===== src/rtl/pe1_unbf_pkg.sv =====
// Shared constants for the inverse add/sub butterfly processing element.
//   DATA_WIDTH       coefficient width
//   Q                modulus; every coefficient lies in [0, Q-1]
//   PE_UNBF_LATENCY  input-to-output latency in non-hold cycles
package pe1_unbf_pkg;

  localparam int unsigned DATA_WIDTH      = 12;
  localparam int unsigned Q               = 3329;
  localparam int unsigned PE_UNBF_LATENCY = 7;

endpackage


===== src/rtl/mod_half.sv =====
// Combinational modular halving y = x * 2^-1 mod q (q odd).
// Even x halves directly; odd x has q added first so the sum is even.
// Ports:
//   x_i  operand in [0, q-1]
//   y_o  result in [0, q-1]
module mod_half #(
  parameter int unsigned data_width = 12,
  parameter int unsigned q          = 3329
) (
  input  logic [data_width-1:0] x_i,
  output logic [data_width-1:0] y_o
);

  localparam logic [data_width:0] QX = (data_width+1)'(q);

  logic [data_width:0] ext;

  always_comb begin
    ext = x_i[0] ? ({1'b0, x_i} + QX) : {1'b0, x_i};
    y_o = ext[data_width:1];
  end

endmodule


===== src/rtl/modular_add.sv =====
// Combinational modular addition y = (a + b) mod q for a, b in [0, q-1].
// Ports:
//   a_i, b_i  operands
//   y_o       result in [0, q-1]
module modular_add #(
  parameter int unsigned data_width = 12,
  parameter int unsigned q          = 3329
) (
  input  logic [data_width-1:0] a_i,
  input  logic [data_width-1:0] b_i,
  output logic [data_width-1:0] y_o
);

  localparam logic [data_width:0] QX = (data_width+1)'(q);

  logic [data_width:0] sum;
  logic [data_width:0] red;

  always_comb begin
    sum = {1'b0, a_i} + {1'b0, b_i};
    red = sum - QX;
    y_o = (sum >= QX) ? red[data_width-1:0] : sum[data_width-1:0];
  end

endmodule


===== src/rtl/modular_substraction.sv =====
// Combinational modular subtraction y = (a - b) mod q for a, b in [0, q-1].
// Ports:
//   a_i  minuend
//   b_i  subtrahend
//   y_o  result in [0, q-1]
module modular_substraction #(
  parameter int unsigned data_width = 12,
  parameter int unsigned q          = 3329
) (
  input  logic [data_width-1:0] a_i,
  input  logic [data_width-1:0] b_i,
  output logic [data_width-1:0] y_o
);

  localparam logic [data_width:0] QX = (data_width+1)'(q);

  logic [data_width:0] diff;
  logic [data_width:0] wrap;

  always_comb begin
    diff = {1'b0, a_i} - {1'b0, b_i};
    wrap = diff + QX;
    y_o  = (a_i >= b_i) ? diff[data_width-1:0] : wrap[data_width-1:0];
  end

endmodule


===== src/rtl/shifter.sv =====
// Fixed-depth shift register with enable and asynchronous active-high reset.
// Ports:
//   clk_i  rising-edge clock
//   rst_i  asynchronous active-high reset, clears every stage
//   en_i   when 1, all stages advance by one; when 0, all stages hold
//   d_i    data entering the first stage
//   q_o    data leaving the last stage (depth cycles after entry)
module shifter #(
  parameter int unsigned width = 12,
  parameter int unsigned depth = 3
) (
  input  logic             clk_i,
  input  logic             rst_i,
  input  logic             en_i,
  input  logic [width-1:0] d_i,
  output logic [width-1:0] q_o
);

  logic [width-1:0] stage_q [depth];

  always_ff @(posedge clk_i or posedge rst_i) begin
    if (rst_i) begin
      for (int unsigned i = 0; i < depth; i++) begin
        stage_q[i] <= '0;
      end
    end else if (en_i) begin
      stage_q[0] <= d_i;
      for (int unsigned i = 1; i < depth; i++) begin
        stage_q[i] <= stage_q[i-1];
      end
    end
  end

  assign q_o = stage_q[depth-1];

endmodule


===== src/rtl/pe1_unbf.sv =====
// Inverse add/sub butterfly: from (bf_upper = u-v, bf_lower = u+v) mod q
// recovers u = (lower+upper)/2 and v = (lower-upper)/2 mod q.
// Latency pre_depth + mid_depth + 1 non-hold cycles; hold freezes everything.
// Ports:
//   clk, rst     clock, asynchronous active-high reset
//   hold         freezes all pipeline registers; the input that cycle is dropped
//   in_valid     qualifies the input sample
//   sel_half     1: halve the sum/difference, 0: emit raw sum/difference
//   bf_upper     difference operand
//   bf_lower     sum operand
//   out_valid    qualifies u_out/v_out
//   u_out,v_out  recovered pair (or raw sum/difference when bypassed)
module pe1_unbf
  import pe1_unbf_pkg::*;
#(
  parameter int unsigned data_width = DATA_WIDTH,
  parameter int unsigned q          = Q,
  parameter int unsigned pre_depth  = 3,
  parameter int unsigned mid_depth  = 3
) (
  input  logic                  clk,
  input  logic                  rst,
  input  logic                  hold,
  input  logic                  in_valid,
  input  logic                  sel_half,
  input  logic [data_width-1:0] bf_upper,
  input  logic [data_width-1:0] bf_lower,
  output logic                  out_valid,
  output logic [data_width-1:0] u_out,
  output logic [data_width-1:0] v_out
);

  logic                    en;
  logic [2*data_width-1:0] pre_q;
  logic [data_width-1:0]   s;
  logic [data_width-1:0]   d;
  logic [2*data_width-1:0] mid_q;
  logic [1:0]              vm_q;
  logic [data_width-1:0]   hs;
  logic [data_width-1:0]   hd;

  logic                  valid_q, valid_d;
  logic [data_width-1:0] u_q, u_d;
  logic [data_width-1:0] v_q, v_d;

  assign en = ~hold;

  shifter #(.width(2*data_width), .depth(pre_depth)) u_pre (
    .clk_i (clk),
    .rst_i (rst),
    .en_i  (en),
    .d_i   ({bf_upper, bf_lower}),
    .q_o   (pre_q)
  );

  modular_add #(.data_width(data_width), .q(q)) u_add (
    .a_i (pre_q[data_width-1:0]),
    .b_i (pre_q[2*data_width-1:data_width]),
    .y_o (s)
  );

  modular_substraction #(.data_width(data_width), .q(q)) u_sub (
    .a_i (pre_q[data_width-1:0]),
    .b_i (pre_q[2*data_width-1:data_width]),
    .y_o (d)
  );

  shifter #(.width(2*data_width), .depth(mid_depth)) u_mid (
    .clk_i (clk),
    .rst_i (rst),
    .en_i  (en),
    .d_i   ({s, d}),
    .q_o   (mid_q)
  );

  // {valid, mode} rides alongside the data up to the halving stage; the
  // output register below provides the final valid stage.
  shifter #(.width(2), .depth(pre_depth + mid_depth)) u_vm (
    .clk_i (clk),
    .rst_i (rst),
    .en_i  (en),
    .d_i   ({in_valid, sel_half}),
    .q_o   (vm_q)
  );

  mod_half #(.data_width(data_width), .q(q)) u_half_s (
    .x_i (mid_q[2*data_width-1:data_width]),
    .y_o (hs)
  );

  mod_half #(.data_width(data_width), .q(q)) u_half_d (
    .x_i (mid_q[data_width-1:0]),
    .y_o (hd)
  );

  always_comb begin
    valid_d = vm_q[1];
    u_d     = vm_q[0] ? hs : mid_q[2*data_width-1:data_width];
    v_d     = vm_q[0] ? hd : mid_q[data_width-1:0];
  end

  always_ff @(posedge clk or posedge rst) begin
    if (rst) begin
      valid_q <= 1'b0;
      u_q     <= '0;
      v_q     <= '0;
    end else if (en) begin
      valid_q <= valid_d;
      u_q     <= u_d;
      v_q     <= v_d;
    end
  end

  assign out_valid = valid_q;
  assign u_out     = u_q;
  assign v_out     = v_q;

endmodule


===== config.mk =====
export PLATFORM = ihp-sg13g2
export DESIGN_NAME = pe1_unbf
export DESIGN_NICKNAME = d
export VERILOG_FILES = /design/src/rtl/pe1_unbf_pkg.sv /design/src/rtl/mod_half.sv /design/src/rtl/modular_add.sv /design/src/rtl/modular_substraction.sv /design/src/rtl/shifter.sv /design/src/rtl/pe1_unbf.sv
export SDC_FILE = /design/constraint.sdc
export NUM_CORES = 1
export LEC_CHECK = 0
export ABC_AREA = 1
export BUFFER_PORTS_ARGS = -buffer_cell sg13g2_buf_2
export CORE_MARGIN = 25
export CORE_UTILIZATION = 40
export CTS_BUF_LIST = sg13g2_buf_8
export CTS_CLUSTER_DIAMETER = 120
export DETAILED_ROUTE_END_ITERATION = 6
export SLEW_MARGIN = 20
export SYNTH_ARGS = -nofsm -noshare
export SYNTH_HDL_FRONTEND = slang
export SYNTH_HIERARCHICAL = 1
export SYNTH_SLANG_ARGS = --single-unit

===== constraint.sdc =====
create_clock -name clk -period 4.8 [get_ports clk]
set_input_delay 0 -clock clk [delete_from_list [all_inputs] [get_ports clk]]
set_output_delay 0 -clock clk [all_outputs]
set_load 0.02 [all_outputs]

==> results of run 1 <==
sequential cells by signal, indices dropped and copies added (netlist names):
register / count
u_pre/q_o: 24
u_vm/stage_q: 10
v_out: 12
out_valid: 1
u_out: 12
u_vm/q_o: 2
u_pre/stage_q: 48
u_mid/stage_q: 48
u_mid/q_o: 24
routing by layer:
layer | up-vias | global-route usage, % | part of all wire, %
Metal1 | 4087 | - | -
Metal2 | 2974 | 12.4 | 57
Metal3 | 32 | 7.83 | 42
Metal4 | 0 | 0 | 0.83
Metal5 | - | 0 | 0
report_power, final:
| part | internal (W) | switching [W] | total [W] |
|---|---|---|---|
| clock network | 0.000754 | 0.000445 | 0.00120 |
| registers | 0.00246 | 0.000178 | 0.00264 |
| logic | 0.000439 | 0.000467 | 0.000906 |
metrics by stage:
step | setup WS [ns] | hold WS [ns] | total power [W] | instances
5_1_grt | 2.29 | 0.0471 | 0.00498 | 1355
4_1_cts | 2.56 | 0.0288 | 0.00479 | 1355
6_report | 2.57 | 0.0586 | 0.00475 | 1355
3_3_place_gp | 2.65 | 0.170 | 0.00354 | 1268
3_5_place_dp | 2.58 | 0.172 | 0.00357 | 1268
2_1_floorplan | 2.83 | 0.103 | 0.00346 | 1222
layout by cell type, fill, tap and decap left out:
cell	n
a22oi_1	7
and2_1	2
inv_4	2
nor2_1	10
and3_1	1
inv_16	3
buf_8	49
o21ai_1	7
nand4_1	5
xnor2_1	27
buf_1	89
nand3b_1	1
nor2b_2	41
mux2_1	1
nand2_1	307
nor3_1	1
nand2b_1	42
nor2b_1	20
a21oi_1	15
nor3_2	2
xor2_1	25
nand2b_2	1
inv_1	51
dfrbpq_1	181
dlygate4sd3_1	27
buf_2	53
nor2_2	5
nand3_1	22
inv_8	1
inv_2	1
nand2_2	353
or2_1	3
how the worst min path moves through the flow:
stage                     slack (ns)         from           endpoint
after floorplan                 0.10  bf_lower[6]  u_pre/stage_q[54]
after global placement          0.17  bf_lower[6]  u_pre/stage_q[54]
after detailed placement        0.17  bf_lower[7]  u_pre/stage_q[55]
after CTS                       0.03          rst    u_vm/stage_q[9]
after global routing            0.05          rst    u_vm/stage_q[7]
final                           0.06          rst    u_vm/stage_q[3]
area by class of cell:
type                            instances  area, sq um
Timing Repair Buffer                  169         1570
Clock buffer                           49         1160
Fill cell                            2988        27900
Multi-Input combinational cell        898         8710
Clock inverter                         11         59.9
Inverter                               47          368
Sequential cell                       181         8870
worst max-delay path, stage by stage, from the launching register on:
cell	delay, ns
dfrbpq_1	0.27
nand2_2	0.10
o21ai_1	0.14
nand2_1	0.08
nand2_2	0.05
nand2_2	0.05
nand2_2	0.05
nand2_2	0.05
nand2_2	0.04
nand2_2	0.05
nand3_1	0.05
nand3_1	0.13
nand2_1	0.07
nand2_1	0.07
nand2_2	0.04
nand2_2	0.04
nand2_1	0.05
nand2_1	0.07
nor2b_2	0.07
nand2_2	0.07
nand2_2	0.06
buf_1	0.17
nand3_1	0.13
nand2_1	0.06
nand2_1	0.05
nand2_1	0.05
nand2_2	0.05
what timing repair did:
action                                  4_1_cts  5_1_grt
hold buffers                                 27        0
endpoints found under the setup margin        0        0
hold endpoints to repair                     27        0
kinds of logic after synthesis:
| family | count (synthesis) | share of synthesized area (%) |
|---|---|---|
| flip-flops | 181 | 44.8 |
| AND/OR/NAND/NOR | 816 | 38.7 |
| multiplexers | 1 | 0.0916 |
| XOR/XNOR | 52 | 3.81 |
| AO/OA/AOI/OAI | 29 | 1.39 |
| buffers and inverters | 143 | 11.3 |
==> impl_metrics.py, run 1 <==
metrics = {
    "run_status": {
        "outcome": "complete, but fails checks",
        "violations": "max-fanout violations",
    },
    "timing": {
        "tns_ns": 0,
        "finalClockSkew_ns": 0.00901,
        "final.min_clock_period_ns": 2.23,
        "max_slew.worst_pin.slew_ns": 0.303,
        "hold_violations": 0,
        "finalCritPeriodShare_pct": 46.4,
        "max_freq_mhz": 449,
        "rsz0062_at_grt": "false",
        "drv_fanout": 1,
        "slew_headroom_pct": 87.9,
        "setup_viol": 0,
        "slew_violations": 0,
    },
    "detailed_routing": {
        "metal3_length_um": 11300,
        "avgViaCountPerCell": 5.23,
        "drtIter0Drc": 234,
        "dr_wl_metal4_um": 221,
        "first_pass_iters": 4,
        "num_vias": 7093,
        "drt_wl_total_um": 26700,
        "drtAntennaViolNets": 0,
        "drt-metal2-wl_um": 15200,
        "wl_per_cell_um": 19.7,
        "route.detailed.drc": 0,
    },
    "clocking": {
        "cts.reportedPaths.clkPinSlew_ns": 0.03,
        "cts_tree": "built",
        "cts.sinks": 181,
        "cts_setup_buffers": 0,
        "cts-htree-levels": 5,
        "numCtsBuffers": 49,
        "clk_latency_ns": 0.31,
        "cts-root-buf": "buf_8",
        "cts_resized": 0,
        "clk_path_buf_depth": 3,
    },
    "cells_and_area": {
        "final_layout_size_suffix_gt1_share_pct": 37.7,
        "stdcell_area_sq_um": 20700,
        "final_util_pct": 42.6,
        "nets": 1375,
        "antenna_cells": 0,
        "area_delta_synth_final_pct": 4.63,
    },
    "critical_path": {
        "cp_max_fo": 8,
        "crit_start": "u_pre/q_o[12]",
        "endpoint": "u_mid/stage_q[63]",
        "rr_endpoint": "u_mid/stage_q[63]",
        "reg2reg_depth": 26,
        "worstPathArrival_ns": 2.42,
        "endpoint_kind": "register",
        "r2r-start": "u_pre/q_o[12]",
        "worstSetupStartpointType": "register",
        "crit_type": "reg2reg",
        "required_ns": 4.99,
        "r2r_slack_ns": 2.57,
    },
    "grt": {
        "first_global_vias": 7581,
        "track_usage_pct": 4.94,
        "grt_pass1_wl_um": 44600,
        "antenna_found_initial": 0,
        "grt-ovfl-total": 0,
        "grt_max_degree": 17,
    },
    "yosys": {
        "synth_area_sq_um": 19800,
        "synthTopCellsByArea": "dfrbpq_1 45%, nand2_2 19%, nand2_1 11%",
        "ys_seq_area_share_pct": 44.8,
        "synth_flop_cell": "dfrbpq_1",
        "syn-num-nets": 1251,
        "ys_types": 32,
        "synth-seq-cells": 181,
        "postSynthAreaPerCell_sq_um": 16.2,
        "yosysTopAreaCellShare_pct": 44.8,
        "ys_top_cells_by_count": "353 x nand2_2, 307 x nand2_1, 181 x dfrbpq_1",
        "yosysMostFrequentCell": "nand2_2",
        "ys.warnings.count": 10,
        "syn_inst": 1222,
        "synth_top_cell_by_area": "dfrbpq_1",
    },
    "pwr": {
        "leakage_nw": 1870,
        "p_per_area_nw_per_um2": 229,
        "vdd_ir_drop_max_mv": 9.11,
    },
    "hold_path": {
        "hold_path_class": "in2async",
    },
    "place": {
        "gp_congestion": 0.503,
        "dp_hpwl_um": 20000,
        "io_buffer_count": 53,
        "post_dp_cell_area_sq_um": 19100,
    },
    "floorplanning": {
        "nWellTaps": 0,
        "rows": 58,
        "ioPinCount": 54,
        "initial_core_util_pct": 40.7,
        "dieArea_sq_um": 74300,
        "die_y_um": 273,
        "die_x_um": 273,
        "core-area_sq_um": 48600,
    },
    "job": {
        "cap_violations": 0,
    },
}
No activity file was read; power rests on OpenSTA's default activity.
==> run 2, diff against run 1 <==
==> constraint.sdc (replaced) <==
create_clock -name clk -period 1.95 [get_ports clk]
set_input_delay 0 -clock clk [delete_from_list [all_inputs] [get_ports clk]]
set_output_delay 0 -clock clk [all_outputs]
set_load 0.02 [all_outputs]
==> run 2 against run 1 <==
Compared with the run above: the flow finishes with violations (max-fanout violations, negative setup slack); core utilization increased by 1.2 points; flip-flop and latch count unchanged; combinational power rose to 2.6 times the previous value; setup slack got worse by 2.6 ns; critical path depth shrank 1; largest cell class unchanged; largest power group unchanged.
==> impl_metrics.py, run 2 (synthesized netlist as in run 1, its figures left out) <==
metrics = {
    "critical_path": {
        "cpMostUsedCell": "nand2_2",
        "critical_path.max_stage_delay_ns": 0.19,
        "crit_start": "u_pre/q_o[1]",
        "worstPathArrival_ns": 2.17,
        "crit_path_top_delay_cell": "dfrbpq_2",
        "crit_type": "reg2reg",
        "worstSetupStartpointType": "register",
        "cp_max_fo": 8,
        "r2r-start": "u_pre/q_o[1]",
        "endpoint_kind": "register",
        "required_ns": 2.13,
    },
    "pwr": {
        "internal_power_w": 0.00911,
        "leakage_nw": 1840,
        "seqPwrFrac_pct": 54.7,
        "swShare_pct": 23.1,
        "vdd_ir_drop_max_mv": 18.6,
        "p_clk_share_pct": 25.0,
        "p_switching_w": 0.00274,
        "comb_power_share_pct": 20.2,
        "p_per_area_nw_per_um2": 556,
    },
    "clocking": {
        "clk_latency_ns": 0.31,
        "cts.reportedPaths.clkPinSlew_ns": 0.03,
        "cts-htree-levels": 5,
        "cts_tree": "built",
        "cts.sinks": 181,
        "numCtsBuffers": 49,
        "cts-root-buf": "buf_8",
        "clk_path_buf_depth": 3,
    },
    "hold_path": {
        "hold_path_class": "in2async",
    },
    "floorplanning": {
        "nWellTaps": 0,
        "dieArea_sq_um": 74300,
        "initial_core_util_pct": 40.7,
        "die_y_um": 273,
        "die_x_um": 273,
        "ioPinCount": 54,
        "rows": 58,
        "core-area_sq_um": 48600,
    },
    "timing": {
        "hold_violations": 0,
        "setup_viol": 10,
        "rsz0062_at_grt": "true",
        "slew_violations": 0,
        "finalClockSkew_ns": 0.0103,
        "max_freq_mhz": 503,
        "final.min_clock_period_ns": 1.99,
        "max_slew.worst_pin.slew_ns": 0.322,
        "setup_slack_ns": -0.0380,
        "slew_headroom_pct": 87.2,
        "finalCritPeriodShare_pct": 102,
        "drv_fanout": 1,
    },
    "cells_and_area": {
        "nets": 1436,
        "nFillCells": 2965,
        "antenna_cells": 0,
        "final_layout_size_suffix_gt1_share_pct": 38.4,
        "most-common-layout-cells": "369 x nand2_2, 291 x nand2_1, 177 x dfrbpq_1",
        "final_util_pct": 43.8,
        "top_regs": "u_mid/stage_q (48), u_pre/stage_q (48)",
        "area_delta_synth_final_pct": 7.56,
        "final_common_cell": "nand2_2",
    },
    "place": {
        "gp_congestion": 0.509,
        "io_buffer_count": 53,
        "dp_hpwl_um": 20100,
        "post-place-ws_ns": -0.0452,
    },
    "detailed_routing": {
        "avgViaCountPerCell": 5.23,
        "num_vias": 7410,
        "drtIter0Drc": 293,
        "drt_wl_total_um": 26900,
        "route.detailed.drc": 0,
        "wl_per_cell_um": 19.0,
        "drtAntennaViolNets": 0,
        "first_pass_iters": 5,
    },
    "grt": {
        "track_usage_pct": 5.03,
        "grt_pass1_wl_um": 45800,
        "grt_max_degree": 17,
        "grt-ovfl-total": 0,
        "first_global_vias": 7909,
        "antenna_found_initial": 0,
    },
    "run_status": {
        "outcome": "complete, but fails checks",
        "violations": "max-fanout violations, negative setup slack",
    },
    "job": {
        "cap_violations": 0,
    },
}
run 2: cell types whose count changed in the layout (fill, tap and decap cells not counted):
cell / previous run / this run
dfrbpq_2: 0 / 4
nor3_2: 2 / 3
buf_1: 89 / 139
buf_8: 49 / 51
buf_4: 0 / 2
a21oi_1: 15 / 14
dfrbpq_1: 181 / 177
nor3_1: 1 / 0
nand2_2: 353 / 369
nand2_1: 307 / 291
a21oi_2: 0 / 1
buf_2: 53 / 60
run 2: through the flow:
stage / instances / hold slack, ns / instance area (sq um) / total power, W / TNS (ns)
2_1_floorplan: 1222 / 0.103 / 19800 / 0.00852 / 0
3_3_place_gp: 1296 / 0.170 / 19300 / 0.00875 / 0
3_5_place_dp: 1296 / 0.173 / 19300 / 0.00880 / -0.128
4_1_cts: 1409 / 0.0259 / 21200 / 0.0119 / 0
5_1_grt: 1416 / 0.0377 / 21300 / 0.0124 / -3.66
6_report: 1416 / 0.0250 / 21300 / 0.0118 / -0.224
run 2: final timing paths:
| check | end | slack [ns] | cells past startpoint |
|---|---|---|---|
| min in group clk | u_pre/stage_q[54] | 0.24 | 4 |
| max in group asynchronous | u_pre/q_o[17] | 1.23 | 5 |
| worst min register to register | u_pre/stage_q[66] | 0.28 | 2 |
| worst max-delay path | u_mid/stage_q[62] | -0.04 | 25 |
| worst min-delay path | v_out[9] | 0.02 | 2 |
| worst max register to register | u_mid/stage_q[62] | -0.04 | 25 |
run 2: layer usage:
layer | global-route usage, % | wire length [um]
Metal2 | 12.4 | 15000
Metal3 | 8.11 | 11800
Metal4 | 0 | 181
Metal5 | 0 | 7
run 2: final cells by class:
cell class                 instances  area (sq um)  share of cell area [%]
timing repair buffer             230          2070                    9.71
clock inverter                    11          59.9                   0.281
inverter                          47           368                    1.73
multi-input combinational        898          8780                    41.2
sequential                       181          8870                    41.6
clock buffer                      49          1160                    5.42
run 2: critical path: cells and delay by family (launching register included):
kind | cells | cell delay (ns)
DFF | 1 | 0.19
AOI/OAI and AO/OA | 1 | 0.08
buffers and inverters | 2 | 0.18
and+or+nand+nor | 21 | 1.29
xor gates and xnor gates | 1 | 0.13
run 2: what timing repair did:
action / 4_1_cts / 5_1_grt
hold endpoints to repair: 28 / 0
gates resized for setup: 6 / 21
hold buffers: 27 / 0
pin swaps: 11 / 19
endpoints found under the setup margin: 9 / 24
setup buffers: 26 / 9
run 2: power by group through the flow:
stage	clock network, W	registers [W]	logic (W)
3_3_place_gp	0	0.00652	0.00224
5_1_grt	0.00319	0.00656	0.00268
4_1_cts	0.00302	0.00649	0.00236
3_5_place_dp	0	0.00653	0.00227
2_1_floorplan	0	0.00643	0.00210
6_report	0.00297	0.00648	0.00239
==> run 3, diff against run 2 <==
--- a/config.mk
+++ b/config.mk
@@ -5,7 +5,6 @@
 export SDC_FILE = /design/constraint.sdc
 export NUM_CORES = 1
 export LEC_CHECK = 0
-export ABC_AREA = 1
 export BUFFER_PORTS_ARGS = -buffer_cell sg13g2_buf_2
 export CORE_MARGIN = 25
 export CORE_UTILIZATION = 40
==> run 3 against run 2 <==
Compared with the run above: the run still ends with max-fanout violations, negative setup slack unresolved; total power grew 25%; critical path depth shrank 8; final cell count shrank 11%; fmax shrank 14%; largest cell class unchanged; largest power group unchanged.
==> impl_metrics.py, run 3 <==
metrics = {
    "run_status": {
        "outcome": "complete, but fails checks",
        "violations": "max-fanout violations, negative setup slack",
    },
    "yosys": {
        "yosysMostFrequentCell": "mux2_1",
        "synth_area_sq_um": 18800,
        "syn-num-nets": 959,
        "synth_comb_area_leader": "multiplexers",
        "synth_flop_cell": "dfrbpq_1",
        "synth_top_cell_by_area": "dfrbpq_1",
        "ys.warnings.count": 10,
        "synth_compound_area_share_pct": 6.64,
        "synthSimpleGateAreaFrac_pct": 11.3,
        "ys_top_cells_by_count": "203 x mux2_1, 181 x dfrbpq_1, 55 x buf_1",
        "postSynthAreaPerCell_sq_um": 20.2,
        "ys_seq_area_share_pct": 47.2,
        "syn_inst": 930,
        "synthMuxAreaShare_pct": 20.8,
        "synthTopCellsByArea": "dfrbpq_1 47%, mux2_1 20%, buf_16 4.8%",
        "yosysTopAreaCellShare_pct": 47.2,
        "synthXorXnorAreaFrac_pct": 5.26,
        "synth-seq-cells": 181,
        "ys_types": 41,
    },
    "floorplanning": {
        "core-area_sq_um": 45700,
        "rows": 56,
        "die_x_um": 267,
        "dieArea_sq_um": 71100,
        "initial_core_util_pct": 41.1,
        "die_y_um": 267,
        "ioPinCount": 54,
        "nWellTaps": 0,
    },
    "detailed_routing": {
        "metal3_length_um": 12900,
        "wl_per_cell_um": 22.9,
        "route.detailed.drc": 0,
        "drt_wl_total_um": 28700,
        "avgViaCountPerCell": 5.78,
        "dr_wl_metal4_um": 465,
        "drtAntennaViolNets": 0,
        "num_vias": 7256,
        "first_pass_iters": 4,
        "drt-metal2-wl_um": 15400,
        "drtIter0Drc": 352,
    },
    "grt": {
        "grt_pass1_wl_um": 46700,
        "grt_max_degree": 17,
        "first_global_vias": 7578,
        "grt-ovfl-total": 0,
        "antenna_found_initial": 0,
        "track_usage_pct": 5.31,
    },
    "pwr": {
        "power.total_w": 0.0148,
        "vdd_ir_drop_max_mv": 12.0,
        "leakage_nw": 1660,
        "p_per_area_nw_per_um2": 684,
    },
    "clocking": {
        "numCtsBuffers": 49,
        "cts.reportedPaths.clkPinSlew_ns": 0.03,
        "cts.sinks": 181,
        "cts-root-buf": "buf_8",
        "clk_path_buf_depth": 3,
        "cts-htree-levels": 5,
        "cts_tree": "built",
        "clk_latency_ns": 0.31,
    },
    "critical_path": {
        "timing.critical_path.cells": "a221oi_1 > a21oi_2 > buf_4 > a21oi_2 > buf_4 > or2_2 > buf_1 > a21oi_2 > a221oi_1 > buf_1 > and3_2 > nand3b_1 > buf_4 > a22oi_1 > mux2_1 > nand4_1 > mux2_1",
        "critical_path.max_stage_delay_ns": 0.22,
        "crit_path_top_delay_cell": "a221oi_1",
        "worstPathArrival_ns": 2.49,
        "worstSetupStartpointType": "register",
        "cp_top_family": "compound AO/OA/AOI/OAI gates",
        "crit_type": "reg2reg",
        "required_ns": 2.14,
        "endpoint_kind": "register",
        "cp_max_fo": 7,
        "crit_buf_inv": 5,
    },
    "place": {
        "dpl.cell_count": 1139,
        "io_buffer_count": 53,
        "dp_hpwl_um": 21800,
        "gp_congestion": 0.477,
        "post-place-ws_ns": -0.318,
    },
    "timing": {
        "max_freq_mhz": 434,
        "slew_headroom_pct": 89.3,
        "hold_ws_ns": 0.0549,
        "setup_viol": 23,
        "setup_slack_ns": -0.354,
        "slew_violations": 0,
        "finalCritPeriodShare_pct": 118,
        "max_slew.worst_pin.slew_ns": 0.268,
        "drv_fanout": 1,
        "tns_ns": -4.29,
        "final.min_clock_period_ns": 2.30,
        "finalClockSkew_ns": 0.00935,
        "hold_violations": 0,
        "rsz0062_at_grt": "true",
    },
    "cells_and_area": {
        "final_common_cell": "buf_1",
        "nets": 1275,
        "antenna_cells": 0,
        "top_regs": "u_mid/stage_q (48), u_pre/stage_q (48)",
        "fin_cells": 1255,
        "most-common-layout-cells": "228 x buf_1, 203 x mux2_1, 177 x dfrbpq_1",
        "area_delta_synth_final_pct": 15.4,
        "final_layout_size_suffix_gt1_share_pct": 15.5,
    },
    "hold_path": {
        "hold_path_class": "in2async",
    },
    "job": {
        "cap_violations": 0,
    },
}
run 3: changes by cell type in the layout (fill, tap and decap cells not counted), moves of 28 or more:
cell | previous run | this run
nand2_2 | 369 | 4
o21ai_1 | 7 | 45
nor2_1 | 10 | 41
mux2_1 | 1 | 203
nor2b_2 | 41 | 1
nand2b_1 | 42 | 14
nand2_1 | 291 | 43
buf_1 | 139 | 228
run 3: layer usage:
metal	global-route usage, %	share of wire, %
Metal5	0	0
Metal4	0	1.6
Metal3	8.88	45
Metal2	12.7	53
run 3: kinds of logic after synthesis:
logic type                count (synthesis)
AOI/OAI and AO/OA                       116
xor gates and xnor gates                 68
buffers and inverters                   117
DFF                                     181
muxes                                   214
and+or+nand+nor                         234
run 3: what timing repair did:
item	in CTS	in global routing
hold buffers	28	0
setup buffers	19	13
endpoints found under the setup margin	24	24
endpoints found under the hold margin	28	0
pin swaps	17	15
resized for setup	21	21
run 3: stage by stage:
stage	area, sq um	utilization, %
2_1_floorplan	18800	-
3_3_place_gp	19600	42.9
3_5_place_dp	19600	42.9
4_1_cts	21500	47.0
5_1_grt	21700	47.4
6_report	21700	47.4
run 3: cell type report:
type | instances | area [sq um]
Multi-Input combinational cell | 632 | 8340
Sequential cell | 181 | 8870
Inverter | 31 | 172
Clock inverter | 11 | 59.9
Clock buffer | 49 | 1160
Fill cell | 2578 | 24100
Timing Repair Buffer | 351 | 3070
run 3: power by group:
group	internal (W)	switching (W)
Sequential	0.00673	0.000600
Combinational	0.00255	0.00202
Clock	0.00186	0.00108
run 3: worst paths after layout:
| kind | start | to | slack (ns) | depth (start not counted) |
|---|---|---|---|---|
| min in group clk | bf_upper[11] | u_pre/stage_q[71] | 0.25 | 3 |
| setup / recovery | u_pre/q_o[14] | u_mid/stage_q[64] | -0.35 | 17 |
| max in group asynchronous | rst | u_pre/q_o[12] | 1.31 | 5 |
| setup reg to reg | u_pre/q_o[14] | u_mid/stage_q[64] | -0.35 | 17 |
| hold reg to reg | u_mid/stage_q[46] | u_mid/q_o[22] | 0.31 | 1 |
| hold / removal | rst | u_mid/stage_q[31] | 0.05 | 2 |
